**config.mk**
```make
export PLATFORM = ihp-sg13g2
export DESIGN_NAME = uart_rx
export DESIGN_NICKNAME = d
export VERILOG_FILES = /design/src/rtl/uart_rx.sv
export SDC_FILE = /design/constraint.sdc
export NUM_CORES = 1
export LEC_CHECK = 0
export ABC_AREA = 1
export BUFFER_PORTS_ARGS = -buffer_cell sg13g2_buf_2
export CAP_MARGIN = 30
export CORE_MARGIN = 25
export CORE_UTILIZATION = 30
export CTS_BUF_LIST = sg13g2_buf_16
export CTS_CLUSTER_DIAMETER = 60
export DETAILED_ROUTE_END_ITERATION = 16
export PLACE_DENSITY = 0.42
export SYNTH_ARGS = -nofsm -noshare
export SYNTH_HDL_FRONTEND = slang
export SYNTH_SLANG_ARGS = --single-unit
```
**constraint.sdc**
```tcl
create_clock -name CLK -period 1.05 [get_ports CLK]
set_input_delay 0.1575 -clock CLK [delete_from_list [all_inputs] [get_ports CLK]]
set_output_delay 0.1575 -clock CLK [all_outputs]
set_load 0.02 [all_outputs]
```
**src/rtl/uart_rx.sv**
```systemverilog
// uart_rx: oversampling UART receiver with optional even/odd parity and majority-vote bit sampling
module uart_rx #(
    parameter int OVERSAMPLE = 8
) (
    input  logic       CLK,
    input  logic       RST,
    input  logic       RX_IN,
    input  logic       PAR_EN,
    input  logic       PAR_TYP,
    output logic [7:0] P_DATA,
    output logic       Data_Valid,
    output logic       par_err,
    output logic       stop_err,
    output logic       busy
);
    localparam int W = $clog2(OVERSAMPLE);
    localparam logic [W-1:0] S0   = W'(OVERSAMPLE / 2 - 1);
    localparam logic [W-1:0] S1   = W'(OVERSAMPLE / 2);
    localparam logic [W-1:0] S2   = W'(OVERSAMPLE / 2 + 1);
    localparam logic [W-1:0] LAST = W'(OVERSAMPLE - 1);

    typedef enum logic [2:0] {IDLE, START, DATA, PARITY, STOP} state_t;

    state_t       state, state_nxt;
    logic         rx_m, rx_s;
    logic [W-1:0] os_cnt;
    logic [2:0]   bit_cnt;
    logic [1:0]   samp;
    logic         bit_val, par_en_l, par_typ_l, par_bad;
    logic [7:0]   shreg;
    logic         bit_end, start_det, maj;

    assign bit_end   = os_cnt == LAST;
    assign start_det = state == IDLE && !rx_s;
    assign maj       = (samp[1] & samp[0]) | (samp[1] & rx_s) | (samp[0] & rx_s);
    assign busy      = state != IDLE;

    always_comb begin
        state_nxt = state;
        unique case (state)
            IDLE:    state_nxt = rx_s ? IDLE : START;
            START:   if (bit_end) state_nxt = bit_val ? IDLE : DATA;
            DATA:    if (bit_end && bit_cnt == 3'd7) state_nxt = par_en_l ? PARITY : STOP;
            PARITY:  if (bit_end) state_nxt = STOP;
            STOP:    if (bit_end) state_nxt = IDLE;
            default: state_nxt = IDLE;
        endcase
    end

    always_ff @(posedge CLK) begin
        if (!RST) state <= IDLE;
        else      state <= state_nxt;
    end

    always_ff @(posedge CLK) begin
        if (!RST) begin
            {rx_s, rx_m} <= 2'b11;
            os_cnt       <= '0;
            bit_cnt      <= '0;
            samp         <= '0;
            bit_val      <= 1'b0;
            par_en_l     <= 1'b0;
            par_typ_l    <= 1'b0;
            par_bad      <= 1'b0;
            shreg        <= '0;
            P_DATA       <= '0;
            Data_Valid   <= 1'b0;
            par_err      <= 1'b0;
            stop_err     <= 1'b0;
        end else begin
            {rx_s, rx_m} <= {rx_m, RX_IN};
            Data_Valid   <= 1'b0;
            par_err      <= 1'b0;
            stop_err     <= 1'b0;
            // start-detect cycle is oversample count 0, so the next cycle is count 1
            if (start_det) begin
                os_cnt    <= W'(1);
                bit_cnt   <= '0;
                par_en_l  <= PAR_EN;
                par_typ_l <= PAR_TYP;
                par_bad   <= 1'b0;
            end else if (state != IDLE) begin
                os_cnt <= bit_end ? '0 : os_cnt + 1'b1;
            end
            if (os_cnt == S0) samp[1] <= rx_s;
            if (os_cnt == S1) samp[0] <= rx_s;
            if (os_cnt == S2) bit_val <= maj;
            if (bit_end && state == DATA) begin
                shreg   <= {bit_val, shreg[7:1]};
                bit_cnt <= bit_cnt + 1'b1;
            end
            if (bit_end && state == PARITY) par_bad <= bit_val != (^shreg ^ par_typ_l);
            if (bit_end && state == STOP) begin
                Data_Valid <= bit_val & ~par_bad;
                par_err    <= par_bad;
                stop_err   <= ~bit_val;
                if (bit_val & ~par_bad) P_DATA <= shreg;
            end
        end
    end
endmodule

```
==> flow_summary_export.csv, run 1 <==
group,metric,value,unit
power,power.density_cell_area,954.3,mW/mm²
power,ir_worst_vdd,13.85,mV
yosys,ys_seq_elements,36,
sta,maxSlewViolCount,0,
sta,rsz0062_at_grt,"false",
placed_design,dpl_worst_slack,0.02463,ns
sta,skew,0.001777,ns
clocking,holdBufCountCts,0,
power,p_leak,0.4171,µW
grt,grt_max_degree,9,
clocking,root_buffer,"buf_16",
setup_path,path_max_fanout,8,
route,dr.pass1.iters,4,
clocking,cts_buffer_depth,2,
yosys,synth_area,0.003313,mm²
route,dr.first_iter.drc_count,38,
yosys,ys.flop_type,"dfrbpq_1",
sta,final_hold_viol_count,0,
clocking,cts.reportedPaths.clkPinSlew,0.02,ns
floorplanning,ios,17,
floorplanning,core_area,0.01068,mm²
setup_path,crit_buf_inv,3,
setup_path,cpMostUsedCell,"buf_8",
route,wl_metal2,2.871,mm
route,antenna_left,0,
route,wl,5.202,mm
sta,setup_tns,0,ns
yosys,yosys.area.top_type_share,53.23,%
grt,grt_overflow_total,0,
setup_path,worstPathRequired,1.09,ns
clocking,htreeDepth,3,
yosys,yosys_warnings,1,
placed_design,place_hpwl,4.066,mm
layout,drive_above_1_share,13.80,%
yosys,syn_area_per_cell,15.55,µm²
setup_path,slowest_delay,0.18,ns
sta,finalCriticalPeriod,0.9586,ns
route,drc,0,
setup_path,worstSetupPathType,"flip-flop to flip-flop",
run,maxCapViolations,0,
setup_path,crit_chain,"nand3_1 -> buf_2 -> nor3_2 -> buf_8 -> buf_8 -> o21ai_1 -> a21oi_1",
grt,grt_pass1_wl,8.654,mm
yosys,seq_area_frac_synth,53.23,%
clocking,cts_buffers,9,
layout,stdcell_area,0.004289,mm²
sta,fin_ws,0.09144,ns
floorplanning,die-area,0.02405,mm²
yosys,ys_top_cells_by_count,"dfrbpq_1, inv_1, nand2_1, o21ai_1, a21oi_1",
clocking,clk_latency,0.16,ns
setup_path,cp_slowest_cell,"dfrbpq_1",
placed_design,dpl-instance-area,0.003808,mm²
setup_path,cp.arrival,0.99,ns
yosys,yosysUniqueCellTypes,22,
floorplanning,dieWidth,155.1,µm
sta,slew_headroom,92.45,%
route,via_count,1477,
grt,grtUsageTotal,3.253,%
route,wl_per_cell,17.52,µm
setup_path,cp_top_family,"buffers and inverters",
sta,min_period_over_period,91.29,%
clocking,cts_tree,"done",
route,wl_metal4,7,µm
layout,final_util,40.16,%
yosys,synth_area_leaders,"dfrbpq_1, o21ai_1, a21oi_1",
outcome,status,"complete, no violations",
yosys,yosys.cell_count.top_type,"dfrbpq_1",
sta,fmax,1043,MHz
floorplanning,start_util,31.02,%
yosys,synth_top_area_cell,"dfrbpq_1",
floorplanning,n_tap_cell,0,
yosys,syn-instance-count,213,
placed_design,port_buffers,16,
placed_design,place_congestion,0.4759,
route,highest_layer,"Metal4",
route,wl_metal3,2.323,mm
layout,areaGrowthSynthToFinish,29.46,%
grt,antenna_found_initial,0,
route,vias_per_cell,4.973,
floorplanning,rows,27,
setup_path,worstSetupStartpointType,"flip-flop",
sta,setup_viol,0,
layout,fin_nets,300,
grt,grt_pass1_vias,1496,
layout,antenna_cells,0,
hold_path,hp-class,"primary input to flip-flop",
sta,worst_pin_slew,0.1894,ns
sta,worst_hold_slack,0.1621,ns
floorplanning,fp.dieH,155.1,µm
sta,fanout_violations,0,
setup_path,endpoint_kind,"flip-flop",
clocking,cts.sinks,36,
-- metal layers --
layer | up-vias | track usage (%)
Metal1 | 856 | -
Metal2 | 613 | 7.895
Metal3 | 8 | 5.393
Metal4 | 0 | 0
Metal5 | - | 0
-- stage by stage --
| step | instances | total power [µW] |
|---|---|---|
| 2_1_floorplan | 248 | 2240 |
| 3_5_place_dp | 281 | 2371 |
| 3_3_place_gp | 281 | 2374 |
| 5_1_grt | 297 | 4259 |
| 6_report | 297 | 4093 |
| 4_1_cts | 294 | 4129 |
-- layout make-up --
cell class | count | area, µm²
multi-input cells | 135 | 1236
clock buffers | 9 | 408.2
inverters | 34 | 186.9
flip-flops and latches | 36 | 1767
tie cells | 36 | 261.3
fillers | 693 | 6390
repair buffers | 43 | 408.2
clock inverters | 4 | 21.77
-- report_power, final --
part,switching [µW],internal [µW]
Combinational,238,135
Sequential,37.8,1960
Clock,472,1250
Total,749,3340
-- placed cells by master, fill, tap and decap left out --
| master | count |
|---|---|
| inv_1 | 37 |
| tiehi | 36 |
| dfrbpq_1 | 34 |
| o21ai_1 | 30 |
| nand2_1 | 29 |
| a21oi_1 | 28 |
| buf_1 | 20 |
| buf_2 | 18 |
| buf_16 | 9 |
| nand3_1 | 8 |
| nor2_1 | 8 |
| nor3_1 | 7 |
| xnor2_1 | 6 |
| nand2b_1 | 5 |
| nor2_2 | 4 |
| buf_8 | 3 |
| a21o_1 | 2 |
| xor2_1 | 2 |
| nor4_1 | 2 |
| buf_4 | 2 |
| dfrbpq_2 | 2 |
| nand2_2 | 1 |
| inv_2 | 1 |
| nor3_2 | 1 |
| a221oi_1 | 1 |
| a22oi_1 | 1 |
-- final timing paths --
kind | slack, ns | depth (start not counted) | startpoint | endpoint
setup / recovery | 0.09 | 7 | os_cnt[2] | shreg[1]
setup reg to reg | 0.09 | 7 | os_cnt[2] | shreg[1]
hold / removal | 0.16 | 3 | PAR_EN | par_en_l
hold reg to reg | 0.26 | 1 | rx_m | rx_s
-- registers in the layout (all words and copies together), names as in the netlist, 2 cells and up --
register  flops
os_cnt        3
bit_cnt       3
state         3
P_DATA        8
samp          2
shreg         8
-- cell families (layout without fill, tap and decap cells) --
group,Yosys count,after routing,share of synthesized area [%]
AO/OA/AOI/OAI,62,62,17.41
XOR/XNOR,8,8,3.505
buffers and inverters,41,90,9.474
flip-flops,36,36,53.23
other,1,36,0.2191
AND/OR/NAND/NOR,65,65,16.16
-- what timing repair did --
item	in CTS	in global routing
resized for setup	0	8
setup buffers	0	3
setup endpoints to repair	0	16
-- worst reg2reg max path, stage delays in order (launching register included) --
cell and delay, ns:
dfrbpq_1 0.18, nand3_1 0.08, buf_2 0.11, nor3_2 0.15, buf_8 0.12, buf_8 0.08, o21ai_1 0.06, a21oi_1 0.06
Power figures use the tool's default switching activity.
==> inputs of run 2 (changes only) <==
--- a/config.mk
+++ b/config.mk
@@ -8,6 +8,7 @@
 export ABC_AREA = 1
 export BUFFER_PORTS_ARGS = -buffer_cell sg13g2_buf_2
 export CAP_MARGIN = 30
+export CORE_ASPECT_RATIO = 0.6
 export CORE_MARGIN = 25
 export CORE_UTILIZATION = 30
 export CTS_BUF_LIST = sg13g2_buf_16
==> flow_summary_export.csv, run 2 (synthesis results as in run 1) <==
group,metric,value,unit
layout,stdcell_area,0.004345,mm²
floorplanning,rows,21,
setup_path,cpMostUsedCell,"nor2_2",
clocking,htreeDepth,3,
grt,grt_pass1_wl,8.596,mm
run,maxCapViolations,0,
setup_path,cp.arrival,1.05,ns
layout,finalNonFillerCells,304,
clocking,cts.reportedPaths.clkPinSlew,0.02,ns
setup_path,cp_top_family,"simple AND/OR/NAND/NOR gates",
layout,n_fill_cell,695,
power,internal_power,3364,µW
sta,fmax,986.9,MHz
setup_path,endpoint_kind,"flip-flop",
sta,fin_ws,0.03668,ns
setup_path,slowest_delay,0.18,ns
grt,grt_max_degree,9,
sta,slew_headroom,90.95,%
clocking,cts_buffer_depth,2,
setup_path,crit_buf_inv,3,
power,ir_worst_vdd,17.11,mV
setup_path,path_max_fanout,7,
power,seqPwrFrac,48.3,%
hold_path,hp-class,"primary input to flip-flop",
setup_path,worstSetupStartpointType,"flip-flop",
setup_path,cp_slowest_cell,"dfrbpq_1",
route,dr.first_iter.drc_count,36,
floorplanning,core_area,0.01071,mm²
power,p_clk_share,41.8,%
layout,fin_nets,307,
sta,rsz0062_at_grt,"true",
sta,skew,0.004602,ns
grt,grt_pass1_vias,1554,
layout,seq_area,0.001765,mm²
sta,final_hold_viol_count,0,
floorplanning,ios,17,
floorplanning,start_util,30.94,%
setup_path,worstPathRequired,1.09,ns
floorplanning,dieWidth,185.7,µm
power,combPwrFrac,9.8,%
sta,worst_pin_slew,0.2269,ns
setup_path,worstSetupPathType,"flip-flop to flip-flop",
floorplanning,n_tap_cell,0,
route,antenna_left,0,
placed_design,dpl_worst_slack,0.006187,ns
clocking,cts_tree,"done",
clocking,cts_buffers,9,
power,p_leak,0.4150,µW
grt,grt_overflow_total,0,
power,power.density_cell_area,950.4,mW/mm²
placed_design,placed_cells,284,
setup_path,rr_worst_depth,8,
route,via_count,1497,
floorplanning,die-area,0.02440,mm²
layout,top_regs,"P_DATA (8), shreg (8)",
setup_path,crit_chain,"buf_1 -> nor2_2 -> nand2_2 -> nor2_2 -> nand3_1 -> buf_4 -> buf_2 -> a21oi_1",
power,power_switching,765.1,µW
clocking,holdBufCountCts,0,
layout,drive_above_1_share,15.13,%
clocking,cts.sinks,36,
route,wl,5.322,mm
clocking,clk_latency,0.16,ns
hold_path,min_to,"rx_m",
outcome,status,"complete, no violations",
sta,min_period_over_period,96.51,%
sta,setup_viol,0,
placed_design,place_hpwl,4.195,mm
route,drc,0,
placed_design,dpl-instance-area,0.003794,mm²
sta,maxSlewViolCount,0,
route,wl_per_cell,17.51,µm
layout,multi_input_area,0.001246,mm²
setup_path,r2r_slack,0.04,ns
setup_path,r2r-start,"state[1]",
placed_design,port_buffers,16,
hold_path,min_path_cells,2,
sta,fanout_violations,0,
layout,final_util,40.59,%
grt,grtUsageTotal,3.215,%
clocking,root_buffer,"buf_16",
sta,setup_tns,0,ns
route,vias_per_cell,4.924,
sta,finalCriticalPeriod,1.013,ns
placed_design,place_congestion,0.4765,
floorplanning,fp.dieH,131.4,µm
layout,mostFrequentLayoutCells,"inv_1, tiehi, dfrbpq_1",
route,dr.pass1.iters,3,
grt,antenna_found_initial,0,
layout,areaGrowthSynthToFinish,31.16,%
hold_path,worst_hold_startpoint,"RX_IN",
layout,final_common_cell,"inv_1",
power,sw_frac_of_total,18.53,%
setup_path,r2r_end,"P_DATA[1]",
layout,antenna_cells,0,
run 2: power groups by stage:
stage	combinational [µW]	clock (µW)	sequential, µW
after floorplan	232	0	2010
after global placement	387	0	2010
after detailed placement	377	0	2000
after CTS	380	1760	1990
after global routing	466	1830	2000
final	406	1730	2000
run 2: cell type report:
class,count,share of cell area (%)
clock buffer,9,9.395
clock inverter,4,0.5010
inverter,34,4.301
multi-input combinational,135,28.68
sequential,36,40.63
tie,36,6.013
timing repair buffer,50,10.48
run 2: worst max-delay path by stage:
stage / from / end / cells after the start
after detailed placement: state[1] / shreg[1] / 7
after floorplan: state[0] / par_bad / 6
after global routing: state[1] / P_DATA[0] / 8
after CTS: os_cnt[1] / shreg[1] / 6
after global placement: state[1] / shreg[1] / 7
final: state[1] / P_DATA[1] / 8
run 2: metrics by stage:
step           power [µW]  hold slack (ns)
6_report             4130           0.1565
5_1_grt              4297           0.1509
4_1_cts              4135           0.1495
2_1_floorplan        2240           0.2482
3_5_place_dp         2382           0.2602
3_3_place_gp         2395           0.2598
run 2: per-layer routing:
metal | vias to the layer above | global-route usage, % | routed length, µm
Metal4 | 0 | 0 | 0
Metal2 | 628 | 6.020 | 2391
Metal5 | - | 0 | 0
Metal1 | 869 | - | -
Metal3 | 0 | 6.711 | 2931
run 2: what timing repair did:
| action | 4_1_cts | 5_1_grt |
|---|---|---|
| setup endpoints to repair | 2 | 26 |
| pin swaps | 1 | 4 |
| hold endpoints to repair | 0 | 0 |
| setup buffers | 0 | 7 |
| gates resized for setup | 0 | 16 |
==> inputs of run 3 (changes only) <==
--- a/config.mk
+++ b/config.mk
@@ -5,7 +5,6 @@
 export SDC_FILE = /design/constraint.sdc
 export NUM_CORES = 1
 export LEC_CHECK = 0
-export ABC_AREA = 1
 export BUFFER_PORTS_ARGS = -buffer_cell sg13g2_buf_2
 export CAP_MARGIN = 30
 export CORE_ASPECT_RATIO = 0.6
@@ -14,7 +13,8 @@
 export CTS_BUF_LIST = sg13g2_buf_16
 export CTS_CLUSTER_DIAMETER = 60
 export DETAILED_ROUTE_END_ITERATION = 16
-export PLACE_DENSITY = 0.42
+export PLACE_DENSITY = 0.43
+export SKIP_CTS_REPAIR_TIMING = 1
 export SYNTH_ARGS = -nofsm -noshare
 export SYNTH_HDL_FRONTEND = slang
 export SYNTH_SLANG_ARGS = --single-unit
==> flow_summary_export.csv, run 3 <==
group,metric,value,unit
outcome,status,"finished with violations",
outcome,violations,"setup timing",
setup_path,path_max_fanout,8,
setup_path,rr_worst_depth,6,
sta,min_period_over_period,102.7,%
layout,drive_above_1_share,20.82,%
yosys,syn-instance-count,177,
sta,fmax,927.2,MHz
layout,stdcell_area,0.004340,mm²
placed_design,dpl-instance-area,0.003700,mm²
floorplanning,ios,17,
floorplanning,dieWidth,182.5,µm
grt,antenna_found_initial,0,
power,power.density_cell_area,853.4,mW/mm²
layout,n_fill_cell,611,
floorplanning,die-area,0.02363,mm²
clocking,root_buffer,"buf_16",
power,power,3704,µW
clocking,cts_buffer_depth,2,
route,wl_per_cell,20.76,µm
route,vias_per_cell,5.048,
yosys,synth_area,0.003159,mm²
yosys,yosys.cell_count.top_type,"dfrbpq_1",
layout,areaGrowthSynthToFinish,37.39,%
route,wl,5.585,mm
placed_design,place_hpwl,4.187,mm
hold_path,min_path_cells,2,
route,dr.pass1.iters,4,
sta,fin_ws,-0.02850,ns
floorplanning,core_area,0.009979,mm²
run,maxCapViolations,0,
floorplanning,start_util,31.65,%
grt,grt_pass1_vias,1436,
yosys,ys_top_cells_by_count,"dfrbpq_1, a21oi_1, nand2_1",
placed_design,place_congestion,0.4769,
setup_path,r2r-start,"state[2]",
power,ir_worst_vdd,7.174,mV
route,via_count,1358,
sta,rsz0062_at_grt,"true",
layout,final_util,43.49,%
sta,slew_headroom,92.17,%
clocking,cts_tree,"done",
layout,antenna_cells,0,
sta,final_hold_viol_count,0,
yosys,synth_top_area_cell,"dfrbpq_1",
floorplanning,fp.dieH,129.5,µm
yosys,syn_area_per_cell,17.85,µm²
yosys,yosys.area.top_type_share,55.83,%
grt,grt_pass1_wl,8.661,mm
layout,fin_nets,269,
sta,skew,0.002515,ns
sta,fanout_violations,0,
hold_path,worst_hold_startpoint,"RX_IN",
sta,finalCriticalPeriod,1.079,ns
clocking,htreeDepth,3,
grt,grt_overflow_total,0,
grt,grt_max_degree,9,
route,drc,0,
floorplanning,n_tap_cell,0,
setup_path,worstSetupStartpointType,"flip-flop",
setup_path,r2r_end,"P_DATA[4]",
grt,grtUsageTotal,3.436,%
route,dr.first_iter.drc_count,46,
power,p_leak,0.3789,µW
setup_path,r2r_slack,-0.03,ns
setup_path,worstPathRequired,1.09,ns
yosys,yosysUniqueCellTypes,26,
setup_path,worstSetupPathType,"flip-flop to flip-flop",
setup_path,cp.arrival,1.12,ns
yosys,seq_area_frac_synth,55.83,%
yosys,synth_area_leaders,"dfrbpq_1, a21oi_1, mux2_1",
placed_design,port_buffers,16,
sta,setup_viol,10,
clocking,cts.sinks,36,
yosys,ys_seq_elements,36,
layout,final_common_cell,"tiehi",
clocking,cts_buffers,9,
clocking,clk_latency,0.16,ns
sta,worst_pin_slew,0.1963,ns
hold_path,hp-class,"primary input to flip-flop",
clocking,cts.reportedPaths.clkPinSlew,0.02,ns
sta,maxSlewViolCount,0,
yosys,yosys_warnings,1,
floorplanning,rows,20,
setup_path,endpoint_kind,"flip-flop",
layout,top_regs,"P_DATA (8), shreg (8)",
route,antenna_left,0,
hold_path,min_to,"rx_m",
layout,mostFrequentLayoutCells,"tiehi, dfrbpq_1, buf_1",
yosys,ys.flop_type,"dfrbpq_1",
==> run 3: changes by cell type after synthesis, sizes merged, moves of 9 or more <==
cell	delta
and2	+9
inv	-28
mux2	+10
nand2	-10
o21ai	-20
==> run 3: how the worst max path moves through the flow <==
stage               from        end  slack [ns]  depth (start not counted)
2_1_floorplan  os_cnt[1]  P_DATA[0]       -0.02                          6
3_3_place_gp   os_cnt[2]  P_DATA[4]       -0.02                          6
3_5_place_dp    state[2]  P_DATA[4]       -0.03                          6
4_1_cts         state[2]  P_DATA[3]       -0.04                          6
5_1_grt        os_cnt[0]  P_DATA[1]       -0.12                          6
6_report        state[2]  P_DATA[4]       -0.03                          6
==> run 3: cell families (layout without fill, tap and decap cells) <==
logic type | Yosys count | count (layout) | synth area share (%)
AO/OA/AOI/OAI | 32 | 32 | 9.419
XOR/XNOR | 9 | 9 | 4.136
buffers and inverters | 13 | 70 | 3.446
flip-flops | 36 | 36 | 55.83
multiplexers | 10 | 10 | 5.744
other | 1 | 36 | 0.2298
AND/OR/NAND/NOR | 76 | 76 | 21.19
==> run 3: final cells by class <==
class / count / area (µm²) / share of cell area (%)
inverters: 6 / 34.47 / 0.7943
repair buffers: 48 / 479.0 / 11.04
clock inverters: 7 / 38.10 / 0.8779
multi-input cells: 127 / 1350 / 31.10
flip-flops and latches: 36 / 1769 / 40.76
tie cells: 36 / 261.3 / 6.020
clock buffers: 9 / 408.2 / 9.406
==> run 3: power breakdown <==
group	total (µW)	switching (µW)	internal (µW)
registers	1870	6.03	1870
clock network	1750	490	1260
logic	75.6	53.5	22.1
total	3700	550	3150
==> run 3: metal layers <==
metal   vias up  track usage [%]  wire length (µm)
Metal1      773                -                 -
Metal3        7            6.210              2823
Metal5        -                0                 0
Metal4        0                0                26
Metal2      578            7.712              2735
==> run 3: metrics by stage <==
stage / cells / hold WS (ns) / worst slack [ns] / TNS, ns
floorplan: 212 / 0.2526 / -0.01759 / -0.1406
global placement: 248 / 0.2599 / -0.02256 / -0.1197
detailed placement: 248 / 0.2632 / -0.03204 / -0.2318
CTS: 264 / 0.1437 / -0.04254 / -0.3692
global route: 269 / 0.1505 / -0.1154 / -1.525
finish: 269 / 0.1570 / -0.02850 / -0.1888
==> run 3: worst max-delay path: stages, from the launching register on <==
cell	delay [ns]
dfrbpq_1	0.21
inv_1	0.07
nor4_2	0.20
nand3b_1	0.12
buf_4	0.13
mux2_1	0.14
and2_1	0.09
